<file path="src/rtl/leve_irf_wb.sv">
// Writeback arbiter for the integer register file: ALU > CSR > buffered LSU results,
// one registered write per cycle, plus a busy scoreboard for decode RAW stalls.
module leve_irf_wb #(
    parameter int XLEN      = 64,
    parameter int NUM_REG   = 32,
    parameter int LSU_DEPTH = 4
) (
    input  logic            CLK,
    input  logic            RST,
    input  logic            ALU_VALID,
    input  logic [4:0]      ALU_RD,
    input  logic [XLEN-1:0] ALU_D,
    input  logic            CSR_VALID,
    output logic            CSR_READY,
    input  logic [4:0]      CSR_RD,
    input  logic [XLEN-1:0] CSR_RDATA,
    input  logic            LSU_VALID,
    output logic            LSU_READY,
    input  logic [4:0]      LSU_RD,
    input  logic [XLEN-1:0] LSU_D,
    input  logic            ISSUE_VALID,
    input  logic [4:0]      ISSUE_RD,
    input  logic [4:0]      RS1,
    input  logic [4:0]      RS2,
    output logic            RS1_BUSY,
    output logic            RS2_BUSY,
    output logic            RD_WE,
    output logic [4:0]      RD,
    output logic [XLEN-1:0] RD_D,
    output logic            CSR_WE,
    output logic [XLEN-1:0] CSR_D
);

    localparam int PW = (LSU_DEPTH > 1) ? $clog2(LSU_DEPTH) : 1;
    localparam int CW = PW + 1;
    localparam logic [CW-1:0] FULL_CNT = CW'(LSU_DEPTH);

    // Handshake: a transfer happens on a rising edge where VALID && READY;
    // READY never depends on the same-cycle VALID of the same source.

    logic [XLEN-1:0]    fifo_d  [LSU_DEPTH];
    logic [4:0]         fifo_rd [LSU_DEPTH];
    logic [PW-1:0]      wr_ptr;
    logic [PW-1:0]      rd_ptr;
    logic [CW-1:0]      count;
    logic [NUM_REG-1:0] busy;
    logic [NUM_REG-1:0] busy_nxt;

    logic            csr_win;
    logic            pop;
    logic            push;
    logic            any_win;
    logic [4:0]      win_rd;
    logic [XLEN-1:0] win_d;

    always_comb begin
        CSR_READY = !RST && !ALU_VALID;
        LSU_READY = !RST && (count != FULL_CNT);
        csr_win   = CSR_VALID && CSR_READY;
        pop       = (count != '0) && !ALU_VALID && !csr_win;
        push      = LSU_VALID && LSU_READY;
        any_win   = ALU_VALID || csr_win || pop;

        win_rd = fifo_rd[rd_ptr];
        win_d  = fifo_d[rd_ptr];
        if (ALU_VALID) begin
            win_rd = ALU_RD;
            win_d  = ALU_D;
        end else if (csr_win) begin
            win_rd = CSR_RD;
            win_d  = CSR_RDATA;
        end

        // A new issue to the same rd outranks the retiring write.
        busy_nxt = busy;
        if (any_win) busy_nxt[win_rd] = 1'b0;
        if (ISSUE_VALID) busy_nxt[ISSUE_RD] = 1'b1;
        busy_nxt[0] = 1'b0;

        RS1_BUSY = busy[RS1];
        RS2_BUSY = busy[RS2];
    end

    always_ff @(posedge CLK) begin
        if (push) begin
            fifo_d[wr_ptr]  <= LSU_D;
            fifo_rd[wr_ptr] <= LSU_RD;
        end
    end

    always_ff @(posedge CLK) begin
        if (RST) begin
            wr_ptr <= '0;
            rd_ptr <= '0;
            count  <= '0;
            busy   <= '0;
            RD_WE  <= 1'b0;
            CSR_WE <= 1'b0;
            RD     <= '0;
            RD_D   <= '0;
            CSR_D  <= '0;
        end else begin
            busy <= busy_nxt;
            if (push) wr_ptr <= wr_ptr + PW'(1);
            if (pop)  rd_ptr <= rd_ptr + PW'(1);
            case ({push, pop})
                2'b10:   count <= count + CW'(1);
                2'b01:   count <= count - CW'(1);
                default: count <= count;
            endcase

            // x0 results are consumed but never written; outputs then hold like idle.
            if (any_win && (win_rd != 5'd0)) begin
                RD_WE <= 1'b1;
                RD    <= win_rd;
                if (csr_win) begin
                    CSR_WE <= 1'b1;
                    CSR_D  <= win_d;
                end else begin
                    CSR_WE <= 1'b0;
                    RD_D   <= win_d;
                end
            end else begin
                RD_WE  <= 1'b0;
                CSR_WE <= 1'b0;
            end
        end
    end

endmodule

</file>
<file path="config.mk">
export PLATFORM = asap7
export DESIGN_NAME = leve_irf_wb
export DESIGN_NICKNAME = d
export VERILOG_FILES = /design/src/rtl/leve_irf_wb.sv
export SDC_FILE = /design/constraint.sdc
export NUM_CORES = 1
export LEC_CHECK = 0
export BUFFER_PORTS_ARGS = -buffer_cell BUFx2_ASAP7_75t_R
export CAP_MARGIN = 5
export CORE_MARGIN = 0.75
export CORE_UTILIZATION = 45
export CORNER = TC
export CTS_BUF_LIST = BUFx16f_ASAP7_75t_R
export DETAILED_ROUTE_END_ITERATION = 8
export PLACE_DENSITY = 0.66
export SYNTH_ARGS = -nofsm -noshare
export SYNTH_HDL_FRONTEND = slang
export SYNTH_SLANG_ARGS = --single-unit
export TNS_END_PERCENT = 100
</file>
<file path="constraint.sdc">
# times in ps, capacitances in fF
create_clock -name CLK -period 328 [get_ports CLK]
set_input_delay 16.4 -clock CLK [delete_from_list [all_inputs] [get_ports CLK]]
set_output_delay 16.4 -clock CLK [all_outputs]
set_load 2 [all_outputs]
</file>
==> results.yml, run 1 <==
run_status:
  status: "finished with violations"
  violations: "negative setup slack"
placement:
  place_hpwl_mm: 5.52
  placed_cells: 3193
  port-buffer-count: 366
  pre_cts_ws_ps: -25.3
  place_congestion: 0.554
sta:
  finalCritPeriodShare_pct: 111
  rsz0062_at_grt: "yes"
  setup_tns_ps: -3610
  slew_violations: 0
  fin_crit_ps: 363
  hold_violations: 0
  slew_headroom_pct: 25.5
  finalSetupViolations: 139
  tightest_slew_ps: 239
  setup_slack_ps: -35.3
  max_freq_mhz: 2750
  finalClockSkew_ps: 11.3
routing:
  wl_per_cell_um: 2.19
  drcViolationCount: 0
  vias: 25100
  routed_wl_mm: 7.91
  initialDrtViolationCount: 483
  drtPass1Iterations: 4
  vias_per_cell: 6.94
  drt.antenna.violating_nets: 0
power_and_ir_drop:
  power_switching_w: 0.00159
  power.share.clock_pct: 21.1
  pwr-share-comb_pct: 32.4
  seqPwrFrac_pct: 46.5
  p_leak_nw: 370
  power.total_w: 0.00539
  p_per_area_nw_per_um2: 13600
  switching_share_pct: 29.4
  p_int_w: 0.00380
  ir_worst_vdd_uv: 5610
clocking:
  worstSkewPairLatency_ps: 82
  tritoncts: "built"
  htreeDepth: 1
  cts.sinks: 451
  clk_pin_slew_ps: 23
  cts-buffers-inserted: 25
  cts-root-buf: "BUFx16f"
  cts_buffer_depth: 3
worst_setup_path:
  cp-start-kind: "flop"
  path_class: "reg -> reg"
  crit_path_end_kind: "flop"
  reg2reg_to: "CSR_D[39]"
  path_cells: "BUFx6f > AND2x4 > AO211x2 > OA211x2 > OA211x2 > AO21x2 > BUFx6f > BUFx12f > OAI21x1"
  worst-path-buf-inv: 3
  slowest_stage: "DFFHQNx2"
  path_max_fanout: 25
  worstPathRequired_ps: 390
  max_stage_delay_ps: 77
  critPathTopFamily: "compound AO/OA/AOI/OAI gates"
  ff2ff_path_depth: 9
  crit_arrival_ps: 425
  r2r_setup_slack_ps: -35
finish:
  final_util_pct: 56.1
  final_common_cell: "BUFx2"
  final_cell_mix: "713 x BUFx2, 449 x DFFHQNx1, 372 x INVx1, 320 x AO21x1, 291 x NOR2x1"
  layout-drive-gt1-share_pct: 40.1
  n_antenna_cell: 0
  syn_to_final_growth_pct: 23.3
  final_nets: 3573
  fin_cells: 3609
worst_hold_path:
  hold_path.class: "in -> reg"
  whs_path_depth: 5
  hold_start: "ALU_D[59]"
  min_to: "CSR_D[59]"
floorplanning:
  die_w_um: 28.2
  die_h_um: 28.2
  rows: 98
  num_io_pins: 367
  core-area_sq_um: 706
  die_area_sq_um: 796
  start_util_pct: 45.5
synthesis:
  syn_nets: 2885
  ys_seq_area_share_pct: 40.9
  ys.flop_type: "DFFHQNx1"
  ys_types: 32
  synthCells: 2657
  synth.ff_latch_count: 451
  syn_area_per_cell_sq_um: 0.121
  synth-async-reset-ratio_pct: 0
  syn-cell-area_sq_um: 321
  synth_warnings: 1
global_route:
  grt_pass1_wl_mm: 12.1
  gr-total-overflow: 0
  grt_start_max_net_pins: 86
  grt_pass1_vias: 24000
  track_usage_pct: 11.5
run:
  cap_violations: 0
layout make-up:
type	count	area, sq um
Timing Repair inverter	1	0.0875
Tap cell	246	7.17
Multi-Input combinational cell	1629	159
Clock inverter	20	1.72
Sequential cell	451	132
Inverter	375	16.6
Timing Repair Buffer	862	72.6
Clock buffer	25	8.02
Fill cell	3655	310
power groups by stage:
stage	sequential, W	clock (W)	combinational, W
floorplan	0.00253	0	0.00127
global placement	0.00255	0	0.00151
detailed placement	0.00256	0	0.00153
CTS	0.00251	0.00115	0.00172
global route	0.00252	0.00119	0.00183
finish	0.00250	0.00114	0.00174
per-layer routing:
| layer | global-route usage (%) | vias up | part of all wire [%] | wire length [um] |
|---|---|---|---|---|
| M6 | 0 | 0 | 0 | 0 |
| M1 | - | 10100 | - | - |
| M7 | 0 | - | 0 | 0 |
| M4 | 1.99 | 236 | 8.4 | 664 |
| M5 | 2.02 | 0 | 2.8 | 223 |
| M2 | 27.2 | 13400 | 39 | 3070 |
| M3 | 24.4 | 1306 | 50 | 3950 |
synthesized netlist by cell type (all sizes together) (9+ instances only):
cell type | n | area (sq um)
OAI21 | 129 | 15.0
AO21 | 321 | 28.1
BUF | 202 | 15.1
AND2 | 98 | 8.57
OR3 | 206 | 18.0
AOI21 | 25 | 2.92
NOR2 | 292 | 25.6
AND3 | 23 | 2.01
INV | 375 | 16.4
DFFHQN | 451 | 132
AO211 | 9 | 2.10
OA211 | 225 | 26.2
NAND2 | 180 | 15.7
OA21 | 87 | 8.88
registers in the layout, indices dropped and copies added (netlist names), named ones only:
| name | cells |
|---|---|
| fifo_d | 256 |
| CSR_D | 64 |
| RD_D | 64 |
| busy | 31 |
| fifo_rd | 20 |
| RD | 5 |
| count | 3 |
| rd_ptr | 2 |
| wr_ptr | 2 |
| CSR_WE | 1 |
| RD_WE | 1 |
stage by stage:
| step | area [sq um] | hold WS, ps |
|---|---|---|
| CTS | 395 | 0.147 |
| global placement | 355 | 46.4 |
| finish | 396 | 5.33 |
| floorplan | 323 | 24.6 |
| global route | 396 | 1.91 |
| detailed placement | 355 | 46.3 |
what timing repair did:
action / CTS / global route
gates cloned: 6 / 3
hold buffers: 350 / 0
setup endpoints to repair: 130 / 140
resized for setup: 70 / 13
pin swaps: 45 / 24
setup buffers: 7 / 5
endpoints found under the hold margin: 415 / 0
logic make-up after synthesis:
logic type | Yosys count | synth area share, %
simple gates | 812 | 22.3
compound gates | 811 | 26.7
buf+inv | 577 | 9.81
flops | 451 | 40.9
xor+xnor | 6 | 0.300
worst max-delay path by stage:
| stage | start | cells after the start | to | slack [ps] |
|---|---|---|---|---|
| after CTS | busy[7] | 7 | RS2_BUSY | -21 |
| after global placement | flop | 8 | RD_D[26] | -25 |
| after floorplan | flop | 10 | RD_D[62] | -35 |
| after detailed placement | flop | 8 | RD_D[18] | -25 |
| after global routing | flop | 10 | RD_D[61] | -36 |
| final | flop | 9 | CSR_D[39] | -35 |
worst reg2reg max path: stages (launching register included):
cell	delay (ps)
DFFHQNx2	77
BUFx6f	28
AND2x4	18
AO211x2	22
OA211x2	36
OA211x2	39
AO21x2	34
BUFx6f	29
BUFx12f	30
OAI21x1	32
Power figures use the tool's default switching activity.
==> run 2, diff against run 1 <==
==> config.mk (replaced) <==
export PLATFORM = asap7
export DESIGN_NAME = leve_irf_wb
export DESIGN_NICKNAME = d
export VERILOG_FILES = /design/src/rtl/leve_irf_wb.sv
export SDC_FILE = /design/constraint.sdc
export NUM_CORES = 1
export LEC_CHECK = 0
export BUFFER_PORTS_ARGS = -buffer_cell BUFx4_ASAP7_75t_R
export CAP_MARGIN = 5
export CORE_MARGIN = 0.75
export CORE_UTILIZATION = 42
export CORNER = TC
export DETAILED_ROUTE_END_ITERATION = 8
export PLACE_DENSITY = 0.63
export SYNTH_ARGS = -nofsm -noshare
export SYNTH_HDL_FRONTEND = slang
export SYNTH_SLANG_ARGS = --single-unit
export TNS_END_PERCENT = 100
==> run 2 against run 1 <==
Setup slack worse by 3.1 ps; total power up 4.0%; global-route usage up 0.27 points; the flow still finishes with violations (negative setup slack); first-iteration DRC count up 32%; worst hold slack worse by 1.0 ps; maximum frequency down 0.84%; register-to-register slack worse by 3 ps; die area up 6.8%; final area up 5.9%.
==> results.yml, run 2 (synthesized netlist as in run 1, its figures left out) <==
clocking:
  cts.sinks: 451
  cts-root-buf: "BUFx8"
  cts-buffers-inserted: 25
  htreeDepth: 1
  cts_buffer_depth: 3
  clk_pin_slew_ps: 19
  worstSkewPairLatency_ps: 98
  tritoncts: "built"
routing:
  initialDrtViolationCount: 637
  wl_m2_mm: 3.37
  dr_wl_m4_um: 704
  drcViolationCount: 0
  m3_length_mm: 4.22
  wl_per_cell_um: 2.29
  vias: 26000
  vias_per_cell: 6.96
  drtPass1Iterations: 5
  routed_wl_mm: 8.55
  drt.antenna.violating_nets: 0
global_route:
  gr-total-overflow: 0
  grt_start_max_net_pins: 130
  grt_pass1_vias: 24600
  grt_pass1_wl_mm: 13.0
  track_usage_pct: 11.8
finish:
  final_nets: 3685
  syn_to_final_growth_pct: 30.7
  top_register: "fifo_d"
  n_antenna_cell: 0
  fin_cells: 3731
  layout-drive-gt1-share_pct: 42.2
  final_cell_mix: "449 x DFFHQNx1, 443 x BUFx2, 366 x INVx1, 364 x BUFx4, 320 x AO21x1"
  largestRegisters: "fifo_d x256, CSR_D x64, RD_D x64"
  largest_reg_flops: 256
  final_common_cell: "DFFHQNx1"
  fin_area_sq_um: 420
  final_util_pct: 55.1
run_status:
  violations: "negative setup slack"
  status: "finished with violations"
placement:
  placed_cells: 3197
  place_congestion: 0.568
  placed_area_sq_um: 366
  port-buffer-count: 366
  place_hpwl_mm: 5.90
sta:
  max_freq_mhz: 2730
  rsz0062_at_grt: "yes"
  fin_crit_ps: 366
  finalSetupViolations: 135
  tightest_slew_ps: 257
  slew_violations: 0
  finalCritPeriodShare_pct: 112
  hold_violations: 0
  setup_slack_ps: -38.4
  slew_headroom_pct: 19.7
  finalClockSkew_ps: 10.8
worst_setup_path:
  slowest_stage: "DFFHQNx2"
  path_max_fanout: 8
  crit_arrival_ps: 445
  r2r_setup_slack_ps: -38
  critPathTopFamily: "compound AO/OA/AOI/OAI gates"
  crit_path_end_kind: "flop"
  path_cells: "BUFx6f > INVx8 > AO211x2 > OA211x2 > OA211x2 > AOI211x1 > BUFx6f > BUFx3 > BUFx12f > OR3x1 > OAI21x1"
  max_stage_delay_ps: 72
  worst-path-buf-inv: 5
  worstPathRequired_ps: 407
  cp-start-kind: "flop"
  path_class: "reg -> reg"
worst_hold_path:
  hold_path.class: "in -> reg"
power_and_ir_drop:
  ir_worst_vdd_uv: 5330
  p_per_area_nw_per_um2: 13400
  p_leak_nw: 411
  power.total_w: 0.00560
floorplanning:
  die_area_sq_um: 850
  core-area_sq_um: 761
  die_h_um: 29.2
  rows: 102
  num_io_pins: 367
  die_w_um: 29.2
  start_util_pct: 42.2
run:
  cap_violations: 0
-- run 2: cell types whose count changed in the layout (fill, tap and decap cells not counted), sizes merged --
cell / before / now
CKINVDC: 1 / 0
AO221: 1 / 2
INV: 395 / 384
BUF: 887 / 1010
-- run 2: what timing repair did --
item                                    CTS  global route
hold buffers                            428            12
pin swaps                                68            32
setup buffers                            21             8
hold endpoints to repair                439            20
gates cloned                             24             2
endpoints found under the setup margin  133           142
gates resized for setup                 136            19
-- run 2: report_power, final --
group          leakage, nW  total (W)  internal, W  switching, W
Clock                 16.2    0.00123     0.000644      0.000584
Combinational          293    0.00188      0.00112      0.000754
Sequential             101    0.00250      0.00224      0.000265
Total                  411    0.00560      0.00400       0.00160
-- run 2: per-stage QoR --
stage	hold WS, ps	setup WS (ps)	TNS (ps)
floorplan	24.6	-34.7	-3319
global placement	52.1	-29.8	-2782
detailed placement	52.0	-33.2	-3184
CTS	0.101	-39.0	-3257
global route	0.177	-46.7	-5102
finish	4.28	-38.4	-3921
-- run 2: routing by layer --
metal	GRT usage [%]	part of all wire, %
M3	24.8	49
M2	27.7	39
M4	1.97	8.2
M7	0	0
M6	0	0.023
M5	2.40	3.0
-- run 2: path summary, 6_finish.rpt --
| check | start | endpoint | cells past startpoint |
|---|---|---|---|
| setup / recovery | flop | RD_D[48] | 11 |
| hold / removal | CSR_RDATA[24] | RD_D[24] | 5 |
| setup reg to reg | flop | RD_D[48] | 11 |
| hold reg to reg | CSR_D[37] | CSR_D[37] | 2 |
-- run 2: worst register-to-register path, stage delays in order, from the launching register on --
cell and delay [ps]:
DFFHQNx2 72, BUFx6f 30, INVx8 11, AO211x2 27
OA211x2 28, OA211x2 36, AOI211x1 26, BUFx6f 27
BUFx3 24, BUFx12f 18, OR3x1 38, OAI21x1 10
-- run 2: final cells by class --
type                            count  area, sq um
Clock inverter                      8        0.758
Tap cell                          256         7.46
Clock buffer                       37         9.89
Timing Repair Buffer              973         94.5
Fill cell                        3893          342
Timing Repair inverter              1        0.102
Inverter                          375         16.7
Multi-Input combinational cell   1630          159
Sequential cell                   451          132
==> run 3, diff against run 2 <==
--- a/config.mk
+++ b/config.mk
@@ -5,7 +5,7 @@
 export SDC_FILE = /design/constraint.sdc
 export NUM_CORES = 1
 export LEC_CHECK = 0
-export BUFFER_PORTS_ARGS = -buffer_cell BUFx4_ASAP7_75t_R
+export BUFFER_PORTS_ARGS = -buffer_cell BUFx3_ASAP7_75t_R
 export CAP_MARGIN = 5
 export CORE_MARGIN = 0.75
 export CORE_UTILIZATION = 42
==> run 3 against run 2 <==
Final area is 0.16% higher; sequential share of layout area hardly changed; largest power group unchanged; final cell count is 2.7% higher; the flow still finishes with violations (negative setup slack).
==> results.yml, run 3 (synthesized netlist as in run 1, its figures left out) <==
run_status:
  status: "finished with violations"
  violations: "negative setup slack"
routing:
  wl_m2_mm: 3.29
  drtPass1Iterations: 6
  wl_per_cell_um: 2.23
  vias_per_cell: 6.90
  routed_wl_mm: 8.54
  vias: 26400
  m3_length_mm: 4.29
  drcViolationCount: 0
  drt.antenna.violating_nets: 0
  initialDrtViolationCount: 577
  dr_wl_m4_um: 725
floorplanning:
  num_io_pins: 367
  start_util_pct: 42.2
  rows: 102
  core-area_sq_um: 761
  die_w_um: 29.2
  die_area_sq_um: 850
  die_h_um: 29.2
finish:
  final_cell_mix: "561 x BUFx2, 449 x DFFHQNx1, 419 x BUFx3, 369 x INVx1, 320 x AO21x1"
  final_common_cell: "BUFx2"
  nFillCells: 3812
  fin_area_sq_um: 420
  largestRegisters: "fifo_d x256, CSR_D x64, RD_D x64"
  n_antenna_cell: 0
  largest_reg_flops: 256
  fin_cells: 3832
  layout-drive-gt1-share_pct: 43.8
  final_nets: 3787
  top_register: "fifo_d"
  syn_to_final_growth_pct: 30.9
clocking:
  cts.sinks: 451
  htreeDepth: 1
  worstSkewPairLatency_ps: 98
  clk_pin_slew_ps: 18
  cts_buffer_depth: 3
  cts-root-buf: "BUFx8"
  cts-buffers-inserted: 25
  tritoncts: "built"
worst_setup_path:
  crit_path_end_kind: "flop"
  path_class: "reg -> reg"
  worstPathRequired_ps: 405
  crit_arrival_ps: 446
  ff2ff_path_depth: 10
  reg2reg_to: "RD_D[32]"
  r2r_setup_slack_ps: -41
  cp-start-kind: "flop"
  crit_path_end: "RD_D[32]"
  path_max_fanout: 32
sta:
  rsz0062_at_grt: "yes"
  setup_slack_ps: -41.3
  finalClockSkew_ps: 11.8
  tightest_slew_ps: 269
  max_freq_mhz: 2710
  finalCritPeriodShare_pct: 113
  fin_crit_ps: 369
  hold_violations: 0
  slew_violations: 0
  finalSetupViolations: 136
  slew_headroom_pct: 16.0
power_and_ir_drop:
  p_per_area_nw_per_um2: 13200
  ir_worst_vdd_uv: 4780
  p_leak_nw: 409
  power.total_w: 0.00555
global_route:
  grt_pass1_vias: 25200
  grt_pass1_wl_mm: 13.1
  gr-total-overflow: 0
  track_usage_pct: 11.8
  grt_start_max_net_pins: 130
placement:
  placed_cells: 3208
  placed_area_sq_um: 362
  place_congestion: 0.570
  port-buffer-count: 366
  place_hpwl_mm: 5.92
run:
  cap_violations: 0
worst_hold_path:
  hold_path.class: "in -> reg"
[run 3: changes by cell type in the layout (fill, tap and decap cells not counted), moves of 7 or more]
cell and change:
BUFx2 +118, BUFx4 -363, BUFx3 +367, BUFx6f -15, BUFx12f -7
[run 3: critical path: stages (launching register included)]
cell,delay (ps)
DFFHQNx2,73
BUFx6f,27
AND2x2,21
AO211x2,26
AO31x2,23
OA211x2,33
AOI211x1,21
BUFx6f,25
BUFx12f,19
OR3x1,45
OAI21x1,10
[run 3: repair_timing]
item,CTS,global route
gates resized for setup,73,19
gates cloned,11,2
hold buffers,555,3
hold endpoints to repair,440,4
pin swaps,47,36
endpoints found under the setup margin,134,158
setup buffers,7,9
[run 3: layout make-up]
class                      instances  area [sq um]  share of cell area, %
multi-input combinational       1629           159                   37.7
sequential                       451           132                   31.3
timing repair buffer            1077          95.7                   22.8
inverter                         375          16.6                   3.94
clock buffer                      34          9.32                   2.22
tap                              256          7.46                   1.78
clock inverter                    10          1.22                  0.291
[run 3: worst min-delay path by stage]
stage	startpoint	endpoint	slack, ps	cells after the start
CTS	ALU_D[48]	CSR_D[48]	0.02	6
finish	ALU_D[48]	CSR_D[48]	5	6
floorplan	LSU_D[62]	fifo_d[0][62]	25	1
global route	ALU_D[56]	CSR_D[56]	0.1	6
global placement	LSU_RD[3]	fifo_rd[3][3]	43	2
detailed placement	LSU_D[36]	fifo_d[0][36]	44	2
[run 3: per-stage QoR]
step / TNS [ps] / hold WS (ps) / setup slack, ps / util, %
2_1_floorplan: -3319 / 24.6 / -34.7 / -
3_3_place_gp: -2703 / 43.5 / -28.1 / 47.6
3_5_place_dp: -3061 / 43.8 / -31.5 / 47.6
4_1_cts: -3617 / 0.0214 / -37.6 / 55.1
5_1_grt: -4667 / 0.127 / -44.4 / 55.2
6_report: -3636 / 4.76 / -41.3 / 55.2
[run 3: per-layer routing]
layer  track usage (%)  vias up
M7                   0        -
M6                   0        0
M5                2.03        2
M4                2.20      252
M3                25.6     1427
M2                27.2    14200
M1                   -    10500
[run 3: where the power goes]
group          total, W  leakage, nW  internal (W)  switching, W
Clock           0.00121         15.8      0.000617      0.000594
Sequential      0.00250          101       0.00224      0.000267
Combinational   0.00184          292       0.00109      0.000749
Total           0.00555          409       0.00394       0.00161
